This run uses the IHP SG13G2 PDK with a modified .lib file. The gates' delay, capacitance and power values were changed, so the results differ from those of the original IHP SG13G2. The other PDK files (.lef, .gds, wire RC) are unchanged.

<file path="src/rtl/pipelined_cla_subtractor_pkg.sv">
// Shared widths and pipeline register layouts for the borrow-lookahead subtractor.
package pipelined_cla_subtractor_pkg;
  localparam int WIDTH   = 16;
  localparam int GROUP   = 4;
  localparam int NGROUPS = 4;

  typedef struct packed {
    logic [WIDTH-1:0]   a;
    logic [WIDTH-1:0]   b;
    logic               bin;
    logic [WIDTH-1:0]   g;
    logic [WIDTH-1:0]   p;
    logic [NGROUPS-1:0] g_star;
    logic [NGROUPS-1:0] p_star;
  } s1_t;

  typedef struct packed {
    logic [WIDTH-1:0] d;
    logic             bout;
    logic             v;
  } s2_t;
endpackage

</file>
<file path="src/rtl/pipelined_cla_subtractor_block_borrow_lookahead_unit.sv">
// Four-wide borrow lookahead: group generate/propagate and the three internal borrows.
module block_borrow_lookahead_unit
  import pipelined_cla_subtractor_pkg::*;
(
  input  logic [GROUP-1:0] g,
  input  logic [GROUP-1:0] p,
  input  logic             bin,
  output logic             g_star,
  output logic             p_star,
  output logic [3:1]       b
);
  always_comb begin
    b[1]   = g[0] | (p[0] & bin);
    b[2]   = g[1] | (p[1] & g[0]) | (p[1] & p[0] & bin);
    b[3]   = g[2] | (p[2] & g[1]) | (p[2] & p[1] & g[0]) | (p[2] & p[1] & p[0] & bin);
    g_star = g[3] | (g[2] & p[3]) | (g[1] & p[2] & p[3]) | (g[0] & p[1] & p[2] & p[3]);
    p_star = &p;
  end
endmodule

</file>
<file path="src/rtl/pipelined_cla_subtractor.sv">
// Two-stage 16-bit subtractor D = A - B - Bin with valid/ready on both sides.
module pipelined_cla_subtractor
  import pipelined_cla_subtractor_pkg::*;
(
  input  logic             Clk,
  input  logic             Rst_n,
  input  logic [WIDTH-1:0] A,
  input  logic [WIDTH-1:0] B,
  input  logic             Bin,
  input  logic             in_valid,
  output logic             in_ready,
  output logic [WIDTH-1:0] D,
  output logic             Bout,
  output logic             V,
  output logic             out_valid,
  input  logic             out_ready
);
  s1_t  s1_q, s1_d;
  s2_t  s2_q, s2_d;
  logic s1_valid_q, s1_valid_d;
  logic s2_valid_q, s2_valid_d;
  logic s2_take;

  logic [WIDTH-1:0]           g_bit, p_bit;
  logic [NGROUPS-1:0]         g_star_s1, p_star_s1;
  logic [3*NGROUPS-1:0]       s1_b_unused;
  logic                       grp_g, grp_p;
  logic [3:1]                 grp_b;
  logic [NGROUPS-1:0]         grp_bin;
  logic [3*NGROUPS-1:0]       s2_bb;
  logic [NGROUPS-1:0]         s2_gs_unused, s2_ps_unused;
  logic [WIDTH-1:0]           bor;
  logic [WIDTH-1:0]           diff;

  assign s2_take   = ~s2_valid_q | out_ready;
  assign in_ready  = ~s1_valid_q | s2_take;
  assign out_valid = s2_valid_q;
  assign D         = s2_q.d;
  assign Bout      = s2_q.bout;
  assign V         = s2_q.v;

  assign g_bit = ~A & B;
  assign p_bit = ~(A ^ B);

  // Stage 1 only needs group G*/P*; the in-group borrows are rebuilt in stage 2.
  for (genvar j = 0; j < NGROUPS; j++) begin : g_s1_grp
    block_borrow_lookahead_unit u_bblu (
      .g      (g_bit[j*GROUP +: GROUP]),
      .p      (p_bit[j*GROUP +: GROUP]),
      .bin    (1'b0),
      .g_star (g_star_s1[j]),
      .p_star (p_star_s1[j]),
      .b      (s1_b_unused[j*3 +: 3])
    );
  end

  always_comb begin
    s1_d       = s1_q;
    s1_valid_d = s1_valid_q;
    if (in_ready) begin
      s1_valid_d    = in_valid;
      s1_d.a        = A;
      s1_d.b        = B;
      s1_d.bin      = Bin;
      s1_d.g        = g_bit;
      s1_d.p        = p_bit;
      s1_d.g_star   = g_star_s1;
      s1_d.p_star   = p_star_s1;
    end
  end

  block_borrow_lookahead_unit u_bblu_top (
    .g      (s1_q.g_star),
    .p      (s1_q.p_star),
    .bin    (s1_q.bin),
    .g_star (grp_g),
    .p_star (grp_p),
    .b      (grp_b)
  );

  assign grp_bin = {grp_b, s1_q.bin};

  for (genvar j = 0; j < NGROUPS; j++) begin : g_s2_bit
    block_borrow_lookahead_unit u_bblu (
      .g      (s1_q.g[j*GROUP +: GROUP]),
      .p      (s1_q.p[j*GROUP +: GROUP]),
      .bin    (grp_bin[j]),
      .g_star (s2_gs_unused[j]),
      .p_star (s2_ps_unused[j]),
      .b      (s2_bb[j*3 +: 3])
    );
  end

  always_comb begin
    bor = '0;
    for (int j = 0; j < NGROUPS; j++) begin
      bor[j*GROUP]              = grp_bin[j];
      bor[j*GROUP+1 +: GROUP-1] = s2_bb[j*(GROUP-1) +: GROUP-1];
    end
    diff = s1_q.a ^ s1_q.b ^ bor;
  end

  always_comb begin
    s2_d       = s2_q;
    s2_valid_d = s2_valid_q;
    if (s2_take) begin
      s2_valid_d = s1_valid_q;
      s2_d.d     = diff;
      s2_d.bout  = grp_g | (grp_p & s1_q.bin);
      s2_d.v     = (s1_q.a[WIDTH-1] ^ s1_q.b[WIDTH-1]) & (diff[WIDTH-1] ^ s1_q.a[WIDTH-1]);
    end
  end

  always_ff @(posedge Clk or negedge Rst_n) begin
    if (!Rst_n) begin
      s1_q       <= '0;
      s1_valid_q <= 1'b0;
      s2_q       <= '0;
      s2_valid_q <= 1'b0;
    end else begin
      s1_q       <= s1_d;
      s1_valid_q <= s1_valid_d;
      s2_q       <= s2_d;
      s2_valid_q <= s2_valid_d;
    end
  end
endmodule

</file>
<file path="config.mk">
export PLATFORM = ihp-sg13g2
export DESIGN_NAME = pipelined_cla_subtractor
export DESIGN_NICKNAME = d
export VERILOG_FILES = /design/src/rtl/pipelined_cla_subtractor_pkg.sv /design/src/rtl/pipelined_cla_subtractor_block_borrow_lookahead_unit.sv /design/src/rtl/pipelined_cla_subtractor.sv
export SDC_FILE = /design/constraint.sdc
export NUM_CORES = 1
export LEC_CHECK = 0
export CORE_MARGIN = 20
export CORE_UTILIZATION = 56
export DETAILED_ROUTE_END_ITERATION = 8
export DONT_BUFFER_PORTS = 1
export LIB_FILES = /design/modified/sg13g2_stdcell_typ_1p20V_25C.lib
export PLACE_DENSITY = 0.78
export SYNTH_ARGS = -nofsm -noshare
export SYNTH_HDL_FRONTEND = slang
export SYNTH_SLANG_ARGS = --single-unit
</file>
<file path="constraint.sdc">
create_clock -name Clk -period 1.3 [get_ports Clk]
set_clock_uncertainty 0.15 [all_clocks]
set_input_delay 0.26 -clock Clk [delete_from_list [all_inputs] [get_ports Clk]]
set_output_delay 0.26 -clock Clk [all_outputs]
set_load 0.02 [all_outputs]
</file>
<file path="ihp-sg13g2_excerpts/config.mk">
# From ihp-sg13g2/config.mk (excerpt)
# A value set with ?= is a default, which the design's own settings replace.
export DONT_USE_CELLS += \
sg13g2_lgcp_1 \
sg13g2_sighold \
sg13g2_slgcp_1 \
sg13g2_dfrbp_2
export IO_PLACER_V ?= Metal2
export IO_PLACER_H ?= Metal3
export CORE_MARGIN ?= 17.5
export PLACE_DENSITY ?= 0.65
export MIN_ROUTING_LAYER    ?= Metal2
export MAX_ROUTING_LAYER    ?= Metal5
</file>
<file path="ihp-sg13g2_excerpts/tech.lef">
# From ihp-sg13g2/lef/sg13g2_tech.lef (excerpt)
LAYER Metal1
  TYPE ROUTING ;
  DIRECTION HORIZONTAL ;
  PITCH 0.42 ;
  WIDTH 0.16 ;
END Metal1
LAYER Metal2
  TYPE ROUTING ;
  DIRECTION VERTICAL ;
  PITCH 0.48 ;
  WIDTH 0.20 ;
END Metal2
LAYER Metal3
  TYPE ROUTING ;
  DIRECTION HORIZONTAL ;
  PITCH 0.42 ;
  WIDTH 0.20 ;
END Metal3
LAYER Metal4
  TYPE ROUTING ;
  DIRECTION VERTICAL ;
  PITCH 0.48 ;
  WIDTH 0.20 ;
END Metal4
LAYER Metal5
  TYPE ROUTING ;
  DIRECTION HORIZONTAL ;
  PITCH 0.42 ;
  WIDTH 0.20 ;
END Metal5
# From ihp-sg13g2/lef/sg13g2_stdcell.lef (excerpt)
SITE CoreSite
  CLASS CORE ;
  SIZE 0.48 BY 3.78 ;
END CoreSite
</file>
<file path="ihp-sg13g2_excerpts/setRC.tcl">
# From ihp-sg13g2/setRC.tcl (excerpt)
# Resistance in kohm and capacitance in pF, per um of wire. Final timing uses extracted values instead.
set_layer_rc -layer Metal2 -resistance 2.53519E-03 -capacitance 1.69121E-04
set_layer_rc -layer Metal3 -resistance 1.54329E-03 -capacitance 1.82832E-04
set_layer_rc -layer Metal4 -resistance 6.31424E-04 -capacitance 1.66454E-04
set_layer_rc -layer Metal5 -resistance 6.84051E-04 -capacitance 8.57431E-05
set_wire_rc -signal -resistance 2.07259E-03 -capacitance 1.73072E-04
set_wire_rc -clock -resistance 2.48603E-03 -capacitance 1.44812E-04
</file>
<file path="ihp-sg13g2_excerpts/modified/cells.lib">
/* modified .lib (not the original values) */
/* Excerpt of the modified library that the flow read. It holds, for a selection of cell families,
   the type with the most total area after synthesis of the first run. Some cells of the worst setup
   path after synthesis of the first run are included. Delay tables are given for some arcs of that
   path, cut to the rows and columns near its slews and loads. The other tables are samples, cut to
   their first index points. Everything else is left out. */
/* /design/modified/sg13g2_stdcell_typ_1p20V_25C.lib (modified) */
library (sg13g2_stdcell_typ_1p20V_25C) {
  delay_model : table_lookup;
  capacitive_load_unit (1,pf);
  leakage_power_unit : "1pW";
  time_unit : "1ns";
  voltage_unit : "1V";
  input_threshold_pct_fall : 50;
  input_threshold_pct_rise : 50;
  nom_voltage : 1.2;
  output_threshold_pct_fall : 50;
  output_threshold_pct_rise : 50;
  slew_lower_threshold_pct_fall : 20;
  slew_lower_threshold_pct_rise : 20;
  slew_upper_threshold_pct_fall : 80;
  slew_upper_threshold_pct_rise : 80;
  power_lut_template (POWER_7x7ds1) {
    variable_1 : input_transition_time;
    variable_2 : total_output_net_capacitance;
  }
  lu_table_template (TIMING_DELAY_7x7ds1) {
    variable_1 : input_net_transition;
    variable_2 : total_output_net_capacitance;
  }
  power_lut_template (passive_POWER_7x1ds1) {
    variable_1 : input_transition_time;
  }
  cell (sg13g2_a21oi_1) {
    area : 9.072;
    cell_leakage_power : 108.753;
    pin (Y) {
      direction : "output";
      function : "!((A1*A2)+B1)";
      timing () {
        related_pin : "A1";
        timing_sense : negative_unate;
        timing_type : combinational;
        cell_rise (TIMING_DELAY_7x7ds1) {
          index_1 ("0.0186, 0.0966, 0.174");
          index_2 ("0.001, 0.0234");
          values ( \
            "0.0440956, 0.167981", \
            "0.0682889, 0.198492", \
            "0.0815324, 0.224145" \
          );
        }
      }
    }
    pin (A1) {
      direction : "input";
      capacitance : 0.00328517;
      rise_capacitance : 0.00325465;
      fall_capacitance : 0.00331569;
    }
    pin (A2) {
      direction : "input";
      capacitance : 0.00332394;
      rise_capacitance : 0.00337444;
      fall_capacitance : 0.00327344;
    }
    pin (B1) {
      direction : "input";
      capacitance : 0.00313734;
      rise_capacitance : 0.00321419;
      fall_capacitance : 0.00306049;
    }
  }
  cell (sg13g2_and2_1) {
    area : 9.072;
    pin (X) {
      direction : "output";
      function : "(A*B)";
      timing () {
        related_pin : "B";
        timing_sense : positive_unate;
        timing_type : combinational;
        cell_rise (TIMING_DELAY_7x7ds1) {
          index_1 ("0.0186, 0.0966");
          index_2 ("0.001, 0.0234");
          values ( \
            "0.071573, 0.141104", \
            "0.1028, 0.173128" \
          );
        }
      }
    }
    pin (A) {
      direction : "input";
      capacitance : 0.00233916;
      rise_capacitance : 0.00234082;
      fall_capacitance : 0.00233748;
    }
    pin (B) {
      direction : "input";
      capacitance : 0.00233323;
      rise_capacitance : 0.00238234;
      fall_capacitance : 0.00228412;
    }
  }
  cell (sg13g2_and3_1) {
    area : 12.7008;
    cell_leakage_power : 164.261;
    pin (X) {
      direction : "output";
      function : "(A*B*C)";
    }
    pin (A) {
      direction : "input";
      capacitance : 0.00233286;
      rise_capacitance : 0.00232631;
      fall_capacitance : 0.0023394;
    }
    pin (B) {
      direction : "input";
      capacitance : 0.00231326;
      rise_capacitance : 0.00235201;
      fall_capacitance : 0.00227451;
    }
    pin (C) {
      direction : "input";
      capacitance : 0.00232068;
      rise_capacitance : 0.00237048;
      fall_capacitance : 0.00227088;
    }
  }
  cell (sg13g2_buf_16) {
    area : 45.36;
    cell_leakage_power : 1066.75;
    pin (X) {
      direction : "output";
      function : "A";
      timing () {
        related_pin : "A";
        timing_sense : positive_unate;
        timing_type : combinational;
        cell_fall (TIMING_DELAY_7x7ds1) {
          index_1 ("0.0186, 0.0966");
          index_2 ("0.001, 0.3744");
          values ( \
            "0.0580731, 0.119195", \
            "0.0921444, 0.154457" \
          );
        }
      }
    }
    pin (A) {
      direction : "input";
      capacitance : 0.0150039;
      rise_capacitance : 0.0152555;
      fall_capacitance : 0.0147523;
    }
  }
  cell (sg13g2_buf_8) {
    area : 23.5872;
    pin (X) {
      direction : "output";
      function : "A";
      timing () {
        related_pin : "A";
        timing_sense : positive_unate;
        timing_type : combinational;
        cell_rise (TIMING_DELAY_7x7ds1) {
          index_1 ("0.0186, 0.0966");
          index_2 ("0.001, 0.1872");
          values ( \
            "0.0514008, 0.118414", \
            "0.0861842, 0.154279" \
          );
        }
      }
    }
    pin (A) {
      direction : "input";
      capacitance : 0.00753789;
      rise_capacitance : 0.00766379;
      fall_capacitance : 0.00741199;
    }
  }
  cell (sg13g2_dfrbpq_1) {
    area : 48.9888;
    cell_leakage_power : 505.411;
    pin (Q) {
      direction : "output";
      function : "IQ";
      timing () {
        related_pin : "CLK";
        timing_sense : non_unate;
        timing_type : rising_edge;
        cell_rise (TIMING_DELAY_7x7ds1) {
          index_1 ("0.0186, 0.0966");
          index_2 ("0.0234, 0.039");
          values ( \
            "0.296885, 0.354928", \
            "0.348001, 0.4062" \
          );
        }
      }
    }
    pin (CLK) {
      direction : "input";
      capacitance : 0.00304665;
      rise_capacitance : 0.00326629;
      fall_capacitance : 0.0027904;
      internal_power () {
        rise_power (passive_POWER_7x1ds1) {
          index_1 ("0.0186, 0.0966, 0.174");
          values ( \
            "0.0100526, 0.00970106, 0.00972508" \
          );
        }
      }
    }
    pin (D) {
      direction : "input";
      capacitance : 0.00156158;
      rise_capacitance : 0.00155048;
      fall_capacitance : 0.00157269;
    }
    pin (RESET_B) {
      direction : "input";
      capacitance : 0.00559533;
      rise_capacitance : 0.00560625;
      fall_capacitance : 0.00558622;
    }
    ff (IQ,IQN) {
      clear : "RESET_B'";
      clocked_on : "CLK";
      next_state : "D";
    }
  }
  cell (sg13g2_inv_1) {
    area : 5.4432;
    cell_leakage_power : 61.1131;
    pin (Y) {
      direction : "output";
      function : "!(A)";
    }
    pin (A) {
      direction : "input";
      capacitance : 0.00212191;
      rise_capacitance : 0.00216021;
      fall_capacitance : 0.00208363;
    }
  }
  cell (sg13g2_inv_8) {
    area : 18.144;
    pin (Y) {
      direction : "output";
      function : "!(A)";
      timing () {
        related_pin : "A";
        timing_sense : negative_unate;
        timing_type : combinational;
        cell_fall (TIMING_DELAY_7x7ds1) {
          index_1 ("0.0186, 0.0966");
          index_2 ("0.001, 0.1872");
          values ( \
            "0.0164152, 0.0744838", \
            "0.0320173, 0.121423" \
          );
        }
      }
    }
    pin (A) {
      direction : "input";
      capacitance : 0.0166135;
      rise_capacitance : 0.0169106;
      fall_capacitance : 0.0163165;
    }
  }
  cell (sg13g2_mux2_1) {
    area : 18.144;
    cell_leakage_power : 137.95;
    pin (X) {
      direction : "output";
      function : "(!S*A0)+(S*A1)";
      timing () {
        related_pin : "A0";
        timing_sense : positive_unate;
        timing_type : combinational;
        cell_rise (TIMING_DELAY_7x7ds1) {
          index_1 ("0.0186, 0.0966");
          index_2 ("0.001, 0.0234, 0.039");
          values ( \
            "0.118199, 0.223855, 0.290267", \
            "0.171331, 0.277485, 0.344041" \
          );
        }
      }
      internal_power () {
        related_pin : "S";
        rise_power (POWER_7x7ds1) {
          index_1 ("0.0186, 0.0966, 0.174");
          index_2 ("0.001, 0.0234, 0.039");
          values ( \
            "0.00771525, 0.00803876, 0.00806214", \
            "0.00763762, 0.00794472, 0.00799436", \
            "0.0076111, 0.00785802, 0.00791038" \
          );
        }
      }
    }
    pin (A0) {
      direction : "input";
      capacitance : 0.00236347;
      rise_capacitance : 0.00239956;
      fall_capacitance : 0.00232737;
    }
    pin (A1) {
      direction : "input";
      capacitance : 0.00245192;
      rise_capacitance : 0.00248787;
      fall_capacitance : 0.00241597;
    }
    pin (S) {
      direction : "input";
      capacitance : 0.00429276;
      rise_capacitance : 0.0043321;
      fall_capacitance : 0.00425343;
    }
  }
  cell (sg13g2_nand2b_1) {
    area : 9.072;
    cell_leakage_power : 93.8911;
    pin (Y) {
      direction : "output";
      function : "!(!A_N*B)";
      timing () {
        related_pin : "A_N";
        timing_sense : positive_unate;
        timing_type : combinational;
        cell_rise (TIMING_DELAY_7x7ds1) {
          index_1 ("0.0186, 0.0966, 0.174");
          index_2 ("0.001, 0.0234");
          values ( \
            "0.0854274, 0.192803", \
            "0.140123, 0.248435", \
            "0.174619, 0.283922" \
          );
        }
      }
    }
    pin (A_N) {
      direction : "input";
      capacitance : 0.00235429;
      rise_capacitance : 0.00238571;
      fall_capacitance : 0.00232287;
    }
    pin (B) {
      direction : "input";
      capacitance : 0.00317664;
      rise_capacitance : 0.0033009;
      fall_capacitance : 0.00305239;
    }
  }
  cell (sg13g2_nor2_1) {
    area : 7.2576;
    cell_leakage_power : 72.1434;
    pin (Y) {
      direction : "output";
      function : "!(A+B)";
    }
    pin (A) {
      direction : "input";
      capacitance : 0.00291905;
      rise_capacitance : 0.00289169;
      fall_capacitance : 0.00294641;
    }
    pin (B) {
      direction : "input";
      capacitance : 0.0028023;
      rise_capacitance : 0.00287306;
      fall_capacitance : 0.00273153;
    }
  }
  cell (sg13g2_nor2b_2) {
    area : 12.7008;
    pin (Y) {
      direction : "output";
      function : "!(A+!B_N)";
      timing () {
        related_pin : "B_N";
        timing_sense : positive_unate;
        timing_type : combinational;
        cell_rise (TIMING_DELAY_7x7ds1) {
          index_1 ("0.0966, 0.174");
          index_2 ("0.001, 0.0468");
          values ( \
            "0.110755, 0.239521", \
            "0.134739, 0.264258" \
          );
        }
      }
    }
    pin (A) {
      direction : "input";
      capacitance : 0.00544478;
      rise_capacitance : 0.00559486;
      fall_capacitance : 0.00529472;
    }
    pin (B_N) {
      direction : "input";
      capacitance : 0.00257325;
      rise_capacitance : 0.00261602;
      fall_capacitance : 0.00253048;
    }
  }
  cell (sg13g2_o21ai_1) {
    area : 9.072;
    cell_leakage_power : 146.902;
    pin (Y) {
      direction : "output";
      function : "!((A1+A2)*B1)";
      timing () {
        related_pin : "A2";
        timing_sense : negative_unate;
        timing_type : combinational;
        cell_rise (TIMING_DELAY_7x7ds1) {
          index_1 ("0.0186, 0.0966");
          index_2 ("0.001, 0.0234, 0.039");
          values ( \
            "0.086556, 0.320219, 0.479129", \
            "0.130088, 0.372948, 0.53238" \
          );
        }
      }
    }
    pin (A1) {
      direction : "input";
      capacitance : 0.00249495;
      rise_capacitance : 0.00256349;
      fall_capacitance : 0.0024264;
    }
    pin (A2) {
      direction : "input";
      capacitance : 0.00247204;
      rise_capacitance : 0.00261038;
      fall_capacitance : 0.00233371;
    }
    pin (B1) {
      direction : "input";
      capacitance : 0.00237513;
      rise_capacitance : 0.00244172;
      fall_capacitance : 0.00230853;
    }
  }
  cell (sg13g2_or3_1) {
    area : 12.7008;
    cell_leakage_power : 96.3192;
    pin (X) {
      direction : "output";
      function : "(A+B+C)";
      timing () {
        related_pin : "A";
        timing_sense : positive_unate;
        timing_type : combinational;
        cell_rise (TIMING_DELAY_7x7ds1) {
          index_1 ("0.0186, 0.0966, 0.174");
          index_2 ("0.001, 0.0234");
          values ( \
            "0.0658475, 0.134841", \
            "0.107551, 0.176947", \
            "0.135904, 0.206413" \
          );
        }
      }
    }
    pin (A) {
      direction : "input";
      capacitance : 0.0020235;
      rise_capacitance : 0.00203175;
      fall_capacitance : 0.00201525;
    }
    pin (B) {
      direction : "input";
      capacitance : 0.00197155;
      rise_capacitance : 0.00200022;
      fall_capacitance : 0.00194289;
    }
    pin (C) {
      direction : "input";
      capacitance : 0.0018744;
      rise_capacitance : 0.00194952;
      fall_capacitance : 0.00179929;
    }
  }
  cell (sg13g2_xnor2_1) {
    area : 14.5152;
    cell_leakage_power : 190.872;
    pin (Y) {
      direction : "output";
      function : "!(A^B)";
      timing () {
        related_pin : "A";
        timing_sense : non_unate;
        timing_type : combinational;
        cell_rise (TIMING_DELAY_7x7ds1) {
          index_1 ("0.0186, 0.0966");
          index_2 ("0.001, 0.0234, 0.039");
          values ( \
            "0.0565719, 0.193872, 0.287401", \
            "0.0852153, 0.227326, 0.321234" \
          );
        }
      }
      internal_power () {
        related_pin : "B";
        rise_power (POWER_7x7ds1) {
          index_1 ("0.0186, 0.0966, 0.174");
          index_2 ("0.001, 0.0234, 0.039");
          values ( \
            "0.00715919, 0.00712944, 0.00696702", \
            "0.00685572, 0.00699761, 0.00696313", \
            "0.00686075, 0.00701015, 0.00696066" \
          );
        }
      }
    }
    pin (A) {
      direction : "input";
      capacitance : 0.0047223;
      rise_capacitance : 0.00475018;
      fall_capacitance : 0.00469442;
    }
    pin (B) {
      direction : "input";
      capacitance : 0.00427418;
      rise_capacitance : 0.00429207;
      fall_capacitance : 0.00425629;
    }
  }
}
</file>
The following results are with the modified .lib, not the original.
# Word level (Yosys, flattened, before mapping)
# Index checks and enable logic that the tools add are counted.
# totals
out_inout_bits,20
in_bits,37
register_bits,91
# classes
bitwise_logic,133
reduce_logical,5
# op_table
cell,count
AND 1 bit,75
OR 1 bit,48
bitwise XOR 16 bit,3
inverter 16 bit,2
AND reduction 4 bit,5
AND 16 bit,1
inverter 1 bit,2
bitwise XOR 1 bit,2

# Depth between registers and ports, before layout
# Gate-level depths: netlist of the first run.
# logic_depth
depth_word,9
depth_mapped,9
mapped_depth_nobuf,6

# Modules after synthesis
# Synthesis of the first run repeated with hierarchy kept, for this count alone.
# hier_totals
cells_unflattened,385
hier_area_um2,8319.0
# modules_own_cells
module,cells_each,area_each_um2,instances
pipelined_cla_subtractor,286,7290.3,1
block_borrow_lookahead_unit,11,114.3,9

# Worst setup path after synthesis of the first run
# No wires, ideal clock.
# synth_timing
path_type,register -> register
from,reg s2_valid_q (netlist: out_valid)
to,reg s1_q[1] in the netlist's numbering
synth_period_minus_slack_ps,1354
stages_incl_launch_ff,9
setup_slack_ps,-54
t_arrival_ps,1019
required_time_ps,965
cell_sequence,dfrbpq_1 nor2b_2 buf_8 and2_1 buf_8 inv_8 buf_16 buf_2 o21ai_1
# synth_via
elab_chain_len,3
# synth_rtl
element,line,source
start: declaration,pipelined_cla_subtractor.sv:21,"logic s2_valid_q, s2_valid_d;"
start signal: assignment,pipelined_cla_subtractor.sv:124,s2_valid_q <= s2_valid_d;
inverter 1 bit,pipelined_cla_subtractor.sv:35,assign s2_take = ~s2_valid_q | out_ready;
OR 1 bit,pipelined_cla_subtractor.sv:35,
OR 1 bit,pipelined_cla_subtractor.sv:36,assign in_ready = ~s1_valid_q | s2_take;
via in_ready,pipelined_cla_subtractor.sv:11,"output logic in_ready,"
end signal: assignment,pipelined_cla_subtractor.sv:116,s1_q <= '0;
end signal: assignment,pipelined_cla_subtractor.sv:121,s1_q <= s1_d;
end: declaration,pipelined_cla_subtractor.sv:18,"s1_t s1_q, s1_d;"
# The timed path passes the listed nets, and every way through them passes these cells.
# A chain may end at the register's enable or synchronous reset.

# Worst setup path in the final report of the first run
# layout_timing
from,reg s2_valid_q (netlist: out_valid)
to,reg s1_q[1] in the netlist's numbering
# layout_via
elab_chain_len,3
# layout_rtl
element,line
inverter 1 bit,pipelined_cla_subtractor.sv:35
OR 1 bit,pipelined_cla_subtractor.sv:35
OR 1 bit,pipelined_cla_subtractor.sv:36
# Every way passes these cells.

# Cells and area after synthesis of the first run, for the excerpt's cell types
# synth_cell_usage
cell_type,count,total_area_um2
dfrbpq_1,85,4164.0
mux2_1,38,689.5
xnor2_1,24,348.4
o21ai_1,33,299.4
a21oi_1,32,290.3
nand2b_1,24,217.7
buf_16,3,136.1
nor2_1,18,130.6
inv_1,17,92.5
buf_8,2,47.2
and3_1,3,38.1
and2_1,3,27.2
inv_8,1,18.1
nor2b_2,1,12.7
or3_1,1,12.7
other types (15),89,901.6
all cells,374,7426.2

# Cell delays on the worst setup path before layout of the first run
# No wires, ideal clock.
# synth_launch
path_type,register -> register
launch_clk_at_ns,0.0000
# synth_path_arcs
cell_type,arc,edges,input_transition_ns,fanout,load_pF,cell_delay_ns,t_out_ns
dfrbpq_1,CLK -> Q,rise -> rise,0.0000,3,0.0259,0.2940,0.2940
nor2b_2,B_N -> Y,rise -> rise,0.1517,1,0.0077,0.1466,0.4407
buf_8,A -> X,rise -> rise,0.0499,10,0.0294,0.0756,0.5163
and2_1,B -> X,rise -> rise,0.0271,1,0.0077,0.0957,0.6120
buf_8,A -> X,rise -> rise,0.0455,9,0.0386,0.0770,0.6890
inv_8,A -> Y,rise -> fall,0.0310,5,0.0249,0.0270,0.7160
buf_16,A -> X,fall -> fall,0.0185,10,0.0603,0.0677,0.7837
buf_2,A -> X,fall -> fall,0.0250,10,0.0445,0.1127,0.8965
o21ai_1,A2 -> Y,fall -> rise,0.0724,1,0.0016,0.1225,1.0189
# synth_capture
t_arrival_ns,1.0189
required_time_ns,0.9645
setup_slack_ns,-0.0544

The following results are with the modified .lib, not the original.
==> flow_summary.yaml, run 1 <==
timing:
  rsz0062_at_grt: "true"
  setup_slack_ps: -157
  slew_viol_final: 0
  tightest_slew_ps: 229
  fmax_ghz: 0.686
  relSlewSlack: 0.909
  hold_viol: 66
  period_share: 1.12
  drv_fanout: 1
  timing.hold.ws_ps: -35.4
  period_minus_slack_ps: 1460
  finalSetupViolCount: 35
clock_network:
  clk_latency_ps: 300
  cts_root_buf: "buf_4"
  cts_buffers: 17
  ctsHtreeMaxLevel: 4
  cts_tree: "built"
  clockBufferDepth: 2
  clk_pin_slew_ps: 30
  cts.sinks: 85
critical_path:
  startpoint_type: "register"
  critPathKind: "register to register"
  r2r-end: "s1_q[1]$_DFFE_PN0P_"
  cp.required_ps: 1250
  rr_startpoint: "out_valid$_DFFE_PN0P_"
  crit_path_max_fanout: 7
  arrival_ps: 1410
  critPathCaptureType: "register"
  reg2regPathDepth: 9
  r2r_slack_ps: -160
outcome:
  outcome: "finished, violations left"
  failed_checks: "negative hold slack, max-fanout violations, negative setup slack"
routing:
  drt-total-wl_um: 13200
  dr_total_vias: 3028
  dr.first_iter.drc_count: 122
  wl_metal2_um: 7130
  wl_per_cell_um: 26.6
  route.metal4.wl_um: 238
  drtPass1Iterations: 6
  postRouteAntennaNets: 0
  route.metal3.wl_um: 5850
  detail_route.drc_violations: 0
  viasPerCell: 6.10
finish:
  seqCellArea_um2: 4170
  nNetsFinal: 520
  multi_input_comb_area_um2: 2920
  layout_common_cells: "80 x dfrbpq_1, 44 x buf_1, 38 x mux2_1"
  n_fill_cell: 504
  final_common_cell: "dfrbpq_1"
  syn2layout_area_growth_pct: 23.1
  diodes: 0
  fin_util: 0.727
  drive_gt1_frac: 0.149
die:
  die_w_um: 155
  die_h_um: 155
  core_um2: 12600
  die-area_um2: 24100
  ios: 57
  tapCellCount: 0
  rows: 29
  start_util: 0.591
pwr:
  leakage_nw: 284
  peakVddDrop_mv: 6.83
  cellPowerDensity_nw_per_um2: 764
yosys:
  netlist_area_um2: 7430
  yosys_register_bits: 85
  synth_fp_nets: 411
  syn_avg_cell_area_um2: 19.9
  synth.distinct_cells: 30
  synth_cells: 374
  seq_area_frac_synth: 0.561
  ys_warn_count: 1
worst_hold_path:
  hold_path.class: "input port to asynchronous set/reset pin"
global_routing:
  overflow: 0
  grt_pass1_wl_um: 19600
  first_global_vias: 2996
  antenna_found_initial: 0
  grt_use_total: 0.0735
  grt_max_degree: 86
placement:
  hpwl_um: 8660
  io_buffer_count: 0
  gp_congestion: 0.496
run:
  max_cap_violations: 0
-- critical path, cell delays in order, from the launching register on --
cell and delay, ps:
dfrbpq_2 250, nor2b_2 80, and2_2 110, inv_8 30, buf_1 100, buf_16 90, buf_2 80, and3_1 130
nand3_1 140, o21ai_1 110
-- cell type report --
type / instances / area share
multi-input combinational: 257 / 0.319
sequential: 85 / 0.457
timing repair buffer: 104 / 0.149
inverter: 18 / 0.0121
clock buffer: 32 / 0.0635
-- power by group --
group / switching, W / internal, W
Sequential: 0.000277 / 0.00362
Combinational: 0.000348 / 0.000499
Clock: 0.000713 / 0.00153
Total: 0.00134 / 0.00564
-- metal layers --
layer   up-vias  part of all wire  global-route usage
Metal5        -                 0                   0
Metal1     1568                 -                   -
Metal3       64              0.44               0.114
Metal4        0             0.018                   0
Metal2     1396              0.54               0.189
-- stage by stage --
step                instance area [um2]  setup slack [ps]  power, W  TNS [ps]  std cells
floorplan                          7430              5.62   0.00437         0        374
global placement                   7540              28.8   0.00452         0        406
detailed placement                 7540             -6.95   0.00456     -7.92        406
CTS                                8590              -119   0.00688      -433        467
global route                       9140              -212   0.00722     -3940        496
finish                             9140              -157   0.00698     -1550        496
-- state kept, by name, summed over array words and instances (netlist names) --
| signal | flops |
|---|---|
| Bout | 1 |
| D | 16 |
| V | 1 |
| bor | 1 |
| out_valid | 1 |
| s1_q | 64 |
| s1_valid_q | 1 |
-- synthesized netlist by cell type (all sizes together) --
library cell | instances | share of area
nand2b | 25 | 0.031
nor2b | 7 | 0.0090
a22oi | 3 | 0.0044
or3 | 1 | 0.0017
a21o | 9 | 0.015
nand3b | 3 | 0.0051
and3 | 3 | 0.0051
a21oi | 32 | 0.039
nand2 | 29 | 0.029
buf | 14 | 0.035
nor3 | 7 | 0.0086
dfrbpq | 85 | 0.56
nor2 | 18 | 0.018
and2 | 3 | 0.0037
or2 | 1 | 0.0012
inv | 18 | 0.015
mux2 | 38 | 0.093
xor2 | 12 | 0.023
nand3 | 4 | 0.0049
xnor2 | 24 | 0.047
a221oi | 5 | 0.0098
o21ai | 33 | 0.040
-- timing repair --
| action | in CTS | in global routing |
|---|---|---|
| endpoints found under the hold margin | 16 | 23 |
| hold buffers | 16 | 18 |
| setup buffers | 14 | 14 |
| pin swaps | 4 | 13 |
| resized for setup | 16 | 35 |
| endpoints found under the setup margin | 5 | 73 |
-- cells by family after synthesis --
family,count (synthesis),synth area share
AOI/OAI and AO/OA,82,0.109
xor gates and xnor gates,36,0.0704
DFF,85,0.561
buffers and inverters,32,0.0501
and+or+nand+nor,101,0.117
muxes,38,0.0928
-- worst max path at each step --
stage	from	end	slack, ps	cells after the start
3_5_place_dp	bor[0]$_DFFE_PN0P_	D[11]$_DFFE_PN0P_	-7	5
4_1_cts	out_valid$_DFFE_PN0P_	in_ready	-120	6
2_1_floorplan	out_valid$_DFFE_PN0P_	s1_q[42]$_DFFE_PN0P_	6	8
5_1_grt	out_valid$_DFFE_PN0P_	s1_q[1]$_DFFE_PN0P_	-210	9
3_3_place_gp	bor[0]$_DFFE_PN0P_	D[11]$_DFFE_PN0P_	30	5
6_report	out_valid$_DFFE_PN0P_	s1_q[1]$_DFFE_PN0P_	-160	9
(Power assumes the default switching activity.)
==> run 2: changes to the inputs <==
--- a/config.mk
+++ b/config.mk
@@ -5,12 +5,12 @@
 export SDC_FILE = /design/constraint.sdc
 export NUM_CORES = 1
 export LEC_CHECK = 0
+export BUFFER_PORTS_ARGS = -buffer_cell sg13g2_buf_4
 export CORE_MARGIN = 20
-export CORE_UTILIZATION = 56
+export CORE_UTILIZATION = 35
 export DETAILED_ROUTE_END_ITERATION = 8
-export DONT_BUFFER_PORTS = 1
 export LIB_FILES = /design/modified/sg13g2_stdcell_typ_1p20V_25C.lib
-export PLACE_DENSITY = 0.78
+export MAX_ROUTING_LAYER = Metal4
 export SYNTH_ARGS = -nofsm -noshare
 export SYNTH_HDL_FRONTEND = slang
 export SYNTH_SLANG_ARGS = --single-unit
The following results are with the modified .lib, not the original.
==> flow_summary.yaml, run 2 (synthesis results as in run 1) <==
critical_path:
  crit_path_max_fanout: 3
  worstPathCellList: "o21ai_1, buf_1, a21o_1, nand2b_2, xnor2_1, mux2_1"
  startpoint_type: "register"
  critPathKind: "register to register"
  r2r_slack_ps: -60
  slowest_stage: "dfrbpq_2"
  cp.required_ps: 1230
  cpPeakStageDelay_ps: 250
  critPathCaptureType: "register"
  arrival_ps: 1290
timing:
  period_minus_slack_ps: 1360
  period_share: 1.04
  relSlewSlack: 0.903
  hold_viol: 0
  rsz0062_at_grt: "true"
  timing.hold.ws_ps: 70.5
  finalSetupViolCount: 3
  fmax_ghz: 0.738
  setup_slack_ps: -55.4
  slew_viol_final: 0
  drv_fanout: 1
  tightest_slew_ps: 244
die:
  die-area_um2: 34500
  rows: 37
  die_w_um: 186
  core_um2: 20300
  die_h_um: 186
  tapCellCount: 0
  start_util: 0.365
  ios: 57
routing:
  detail_route.drc_violations: 0
  postRouteAntennaNets: 0
  dr.first_iter.drc_count: 102
  dr_total_vias: 3021
  drt-total-wl_um: 13300
  viasPerCell: 5.60
  drtPass1Iterations: 4
  wl_per_cell_um: 24.7
finish:
  drive_gt1_frac: 0.260
  n_fill_cell: 1107
  diodes: 0
  nNetsFinal: 567
  layout_common_cells: "80 x dfrbpq_1, 68 x buf_4, 62 x buf_1"
  final_common_cell: "dfrbpq_1"
  layout.cells.non_filler: 539
  regMostFlops: "s1_q"
  syn2layout_area_growth_pct: 36.7
  largest_reg_flops: 64
global_routing:
  grt_pass1_wl_um: 20600
  grt_use_total: 0.0739
  grt_max_degree: 17
  overflow: 0
  antenna_found_initial: 0
  first_global_vias: 3325
clock_network:
  clk_latency_ps: 250
  ctsHtreeMaxLevel: 4
  cts.sinks: 85
  clk_pin_slew_ps: 30
  cts_root_buf: "buf_8"
  clockBufferDepth: 2
  cts_buffers: 17
  cts_tree: "built"
pwr:
  cellPowerDensity_nw_per_um2: 837
  peakVddDrop_mv: 5.42
  p_total_w: 0.00849
  leakage_nw: 720
run:
  max_cap_violations: 0
placement:
  dp.cells: 497
  gp_congestion: 0.602
  io_buffer_count: 56
  hpwl_um: 10100
outcome:
  outcome: "finished, violations left"
  failed_checks: "max-fanout violations, negative setup slack"
worst_hold_path:
  hold_path.class: "input port to register"
run 2: changes by cell type in the layout (fill, tap and decap cells not counted), moves of 2 or more:
cell,delta
nand2_1,-4
buf_2,-2
nand2_2,+4
dlygate4sd3_1,-34
buf_4,+52
buf_1,+18
a21oi_2,+4
buf_8,-12
buf_16,+21
a21oi_1,-4
run 2: what timing repair did:
item                       in CTS  in global routing
setup endpoints to repair      13                 48
resized for setup              17                 44
hold buffers                    0                  0
gates cloned                    0                  0
setup buffers                   3                 17
pin swaps                       7                 22
run 2: routing by layer:
metal	wire length, um	part of all wire	GRT usage	vias to the layer above
Metal1	-	-	-	1660
Metal2	7280	0.55	0.128	1349
Metal3	5980	0.45	0.0891	12
Metal4	55	0.0041	0	0
Metal5	0	0	-	-
run 2: worst paths after layout:
path,to,from,cells after the start
setup / recovery,D[12]$_DFFE_PN0P_,s1_q[5]$_DFFE_PN0P_,6
hold reg to reg,s1_q[9]$_DFFE_PN0P_,s1_q[9]$_DFFE_PN0P_,2
setup reg to reg,D[12]$_DFFE_PN0P_,s1_q[5]$_DFFE_PN0P_,6
min in group asynchronous,s1_q[69]$_DFFE_PN0P_,Rst_n,1
hold / removal,s1_valid_q$_DFFE_PN0P_,in_valid,2
max in group asynchronous,D[14]$_DFFE_PN0P_,Rst_n,3
run 2: report_power, final:
part           internal (W)  switching (W)
logic              0.000764       0.000543
registers           0.00362       0.000144
clock network       0.00258       0.000836
total               0.00697        0.00152
run 2: area by class of cell:
| cell class | count | area (um2) | area share |
|---|---|---|---|
| multi-input combinational | 257 | 2950 | 0.290 |
| sequential | 85 | 4170 | 0.411 |
| clock buffer | 28 | 909 | 0.0896 |
| timing repair buffer | 151 | 2010 | 0.198 |
| inverter | 18 | 111 | 0.0109 |
run 2: metrics by stage:
stage               worst slack (ps)  utilization  TNS, ps  instance area (um2)
floorplan                       5.62            -        0                 7430
global placement               -41.3        0.426     -339                 8660
detailed placement             -75.6        0.426     -789                 8660
CTS                            -39.2        0.477     -105                 9710
global route                    -163        0.499    -1120                10100
finish                         -55.4        0.499    -96.2                10100
run 2: worst max-delay path, delay by kind of cell (launching register included):
kind / cells / cell delay, ps
flops: 1 / 250
buf+inv: 1 / 100
mux: 1 / 190
compound gates: 2 / 270
simple gates: 1 / 120
xor+xnor: 1 / 120
==> run 3: changes to the inputs <==
==> constraint.sdc (replaced) <==
create_clock -name Clk -period 1.6 [get_ports Clk]
set_clock_uncertainty 0.15 [all_clocks]
set_input_delay 0.32 -clock Clk [delete_from_list [all_inputs] [get_ports Clk]]
set_output_delay 0.32 -clock Clk [all_outputs]
set_load 0.02 [all_outputs]
The following results are with the modified .lib, not the original.
==> flow_summary.yaml, run 3 (synthesis results as in run 1) <==
outcome:
  outcome: "finished, violations left"
  failed_checks: "max-fanout violations"
routing:
  dr.first_iter.drc_count: 87
  detail_route.drc_violations: 0
  dr_total_vias: 2875
  drtPass1Iterations: 4
  viasPerCell: 5.88
  postRouteAntennaNets: 0
  wl_per_cell_um: 26.2
  drt-total-wl_um: 12800
die:
  die_w_um: 186
  die_h_um: 186
  die-area_um2: 34500
  core_um2: 20300
  rows: 37
  tapCellCount: 0
  start_util: 0.365
  ios: 57
clock_network:
  hold_buffers: 0
  clk_pin_slew_ps: 30
  cts_root_buf: "buf_8"
  cts_tree: "built"
  cts.sinks: 85
  postCtsSetupRepairBufs: 0
  clk_latency_ps: 250
  clockBufferDepth: 2
  ctsHtreeMaxLevel: 4
  cts_buffers: 17
critical_path:
  critPathCaptureType: "output port"
  cp.required_ps: 1130
  critPathKind: "register to output port"
  crit_path_max_fanout: 8
  reg2regPathDepth: 6
  startpoint_type: "register"
  arrival_ps: 1010
timing:
  timing.hold.ws_ps: 148
  rsz0062_at_grt: "false"
  setup_tns_ps: 0
  finalSetupViolCount: 0
  period_share: 0.926
  period_minus_slack_ps: 1480
  relSlewSlack: 0.880
  drv_fanout: 1
  fmax_ghz: 0.675
  slew_viol_final: 0
  hold_viol: 0
  tightest_slew_ps: 300
pwr:
  combPwrFrac: 0.133
  peakVddDrop_mv: 17.6
  switchingPower_w: 0.00119
  leakage_nw: 758
  internal_power_w: 0.00552
  clockPowerShare: 0.412
  cellPowerDensity_nw_per_um2: 725
  pwr-share-seq: 0.455
  netSwitchingFraction: 0.178
placement:
  io_buffer_count: 56
  place_area_um2: 8340
  gp_congestion: 0.611
  hpwl_um: 10100
  dp.cells: 461
global_routing:
  overflow: 0
  grt_max_degree: 17
  first_global_vias: 3320
  antenna_found_initial: 0
  metal3_usage: 0.0881
  metal4_usage: 0
  globalRoutemetal2Util: 0.126
  grt-busiest-layer: "Metal2"
  grt_use_total: 0.0729
  grt_pass1_wl_um: 20500
finish:
  syn2layout_area_growth_pct: 24.6
  nNetsFinal: 517
  layout_common_cells: "85 x dfrbpq_1, 70 x buf_4, 38 x mux2_1"
  postLayoutCellArea_um2: 9260
  fin_util: 0.455
  largest_reg_flops: 64
  regMostFlops: "s1_q"
  drive_gt1_frac: 0.209
  diodes: 0
  layout.cells.non_filler: 489
  final_common_cell: "dfrbpq_1"
worst_hold_path:
  hold_path.class: "input port to asynchronous set/reset pin"
run:
  max_cap_violations: 0
-- run 3: per-stage QoR --
step | setup slack (ps) | power, W
final | 118 | 0.00671
after global routing | 24.6 | 0.00695
after CTS | 61.5 | 0.00677
after detailed placement | 104 | 0.00398
after global placement | 152 | 0.00396
after floorplan | 234 | 0.00355
-- run 3: power groups by stage --
stage / Clock, W / Sequential, W / Combinational [W]
2_1_floorplan: 0 / 0.00313 / 0.000425
3_3_place_gp: 0 / 0.00306 / 0.000896
3_5_place_dp: 0 / 0.00307 / 0.000909
4_1_cts: 0.00280 / 0.00306 / 0.000915
5_1_grt: 0.00289 / 0.00308 / 0.000991
6_report: 0.00277 / 0.00305 / 0.000893
-- run 3: repair_timing --
action / in CTS / in global routing
resized for setup: 0 / 1
endpoints found under the setup margin: 0 / 1
endpoints found under the hold margin: 0 / 0
-- run 3: area by class of cell --
| cell class | instances | area (um2) |
|---|---|---|
| fill | 1188 | 11100 |
| sequential | 85 | 4160 |
| multi-input combinational | 257 | 2890 |
| timing repair buffer | 101 | 1180 |
| clock buffer | 28 | 909 |
| inverter | 18 | 111 |
-- run 3: critical path, stage by stage (launching register included) --
cell and delay [ps]:
dfrbpq_1 260, nor2b_2 140, and2_2 160, inv_8 40
buf_2 80, buf_4 80
-- run 3: path summary, 6_finish.rpt --
| check | from | end | slack (ps) |
|---|---|---|---|
| max | out_valid$_DFFE_PN0P_ | in_ready | 120 |
| min | Rst_n | s1_q[47]$_DFFE_PN0P_ | 150 |
| max reg2reg | out_valid$_DFFE_PN0P_ | s1_q[29]$_DFFE_PN0P_ | 190 |
| min reg2reg | s1_q[9]$_DFFE_PN0P_ | s1_q[9]$_DFFE_PN0P_ | 210 |
| max in group asynchronous | Rst_n | D[4]$_DFFE_PN0P_ | 720 |
| min in group Clk | in_valid | s1_valid_q$_DFFE_PN0P_ | 150 |
-- run 3: routing by layer --
layer | routed length, um | up-vias
Metal5 | 0 | -
Metal4 | 98 | 0
Metal3 | 5800 | 22
Metal2 | 6900 | 1296
Metal1 | - | 1557
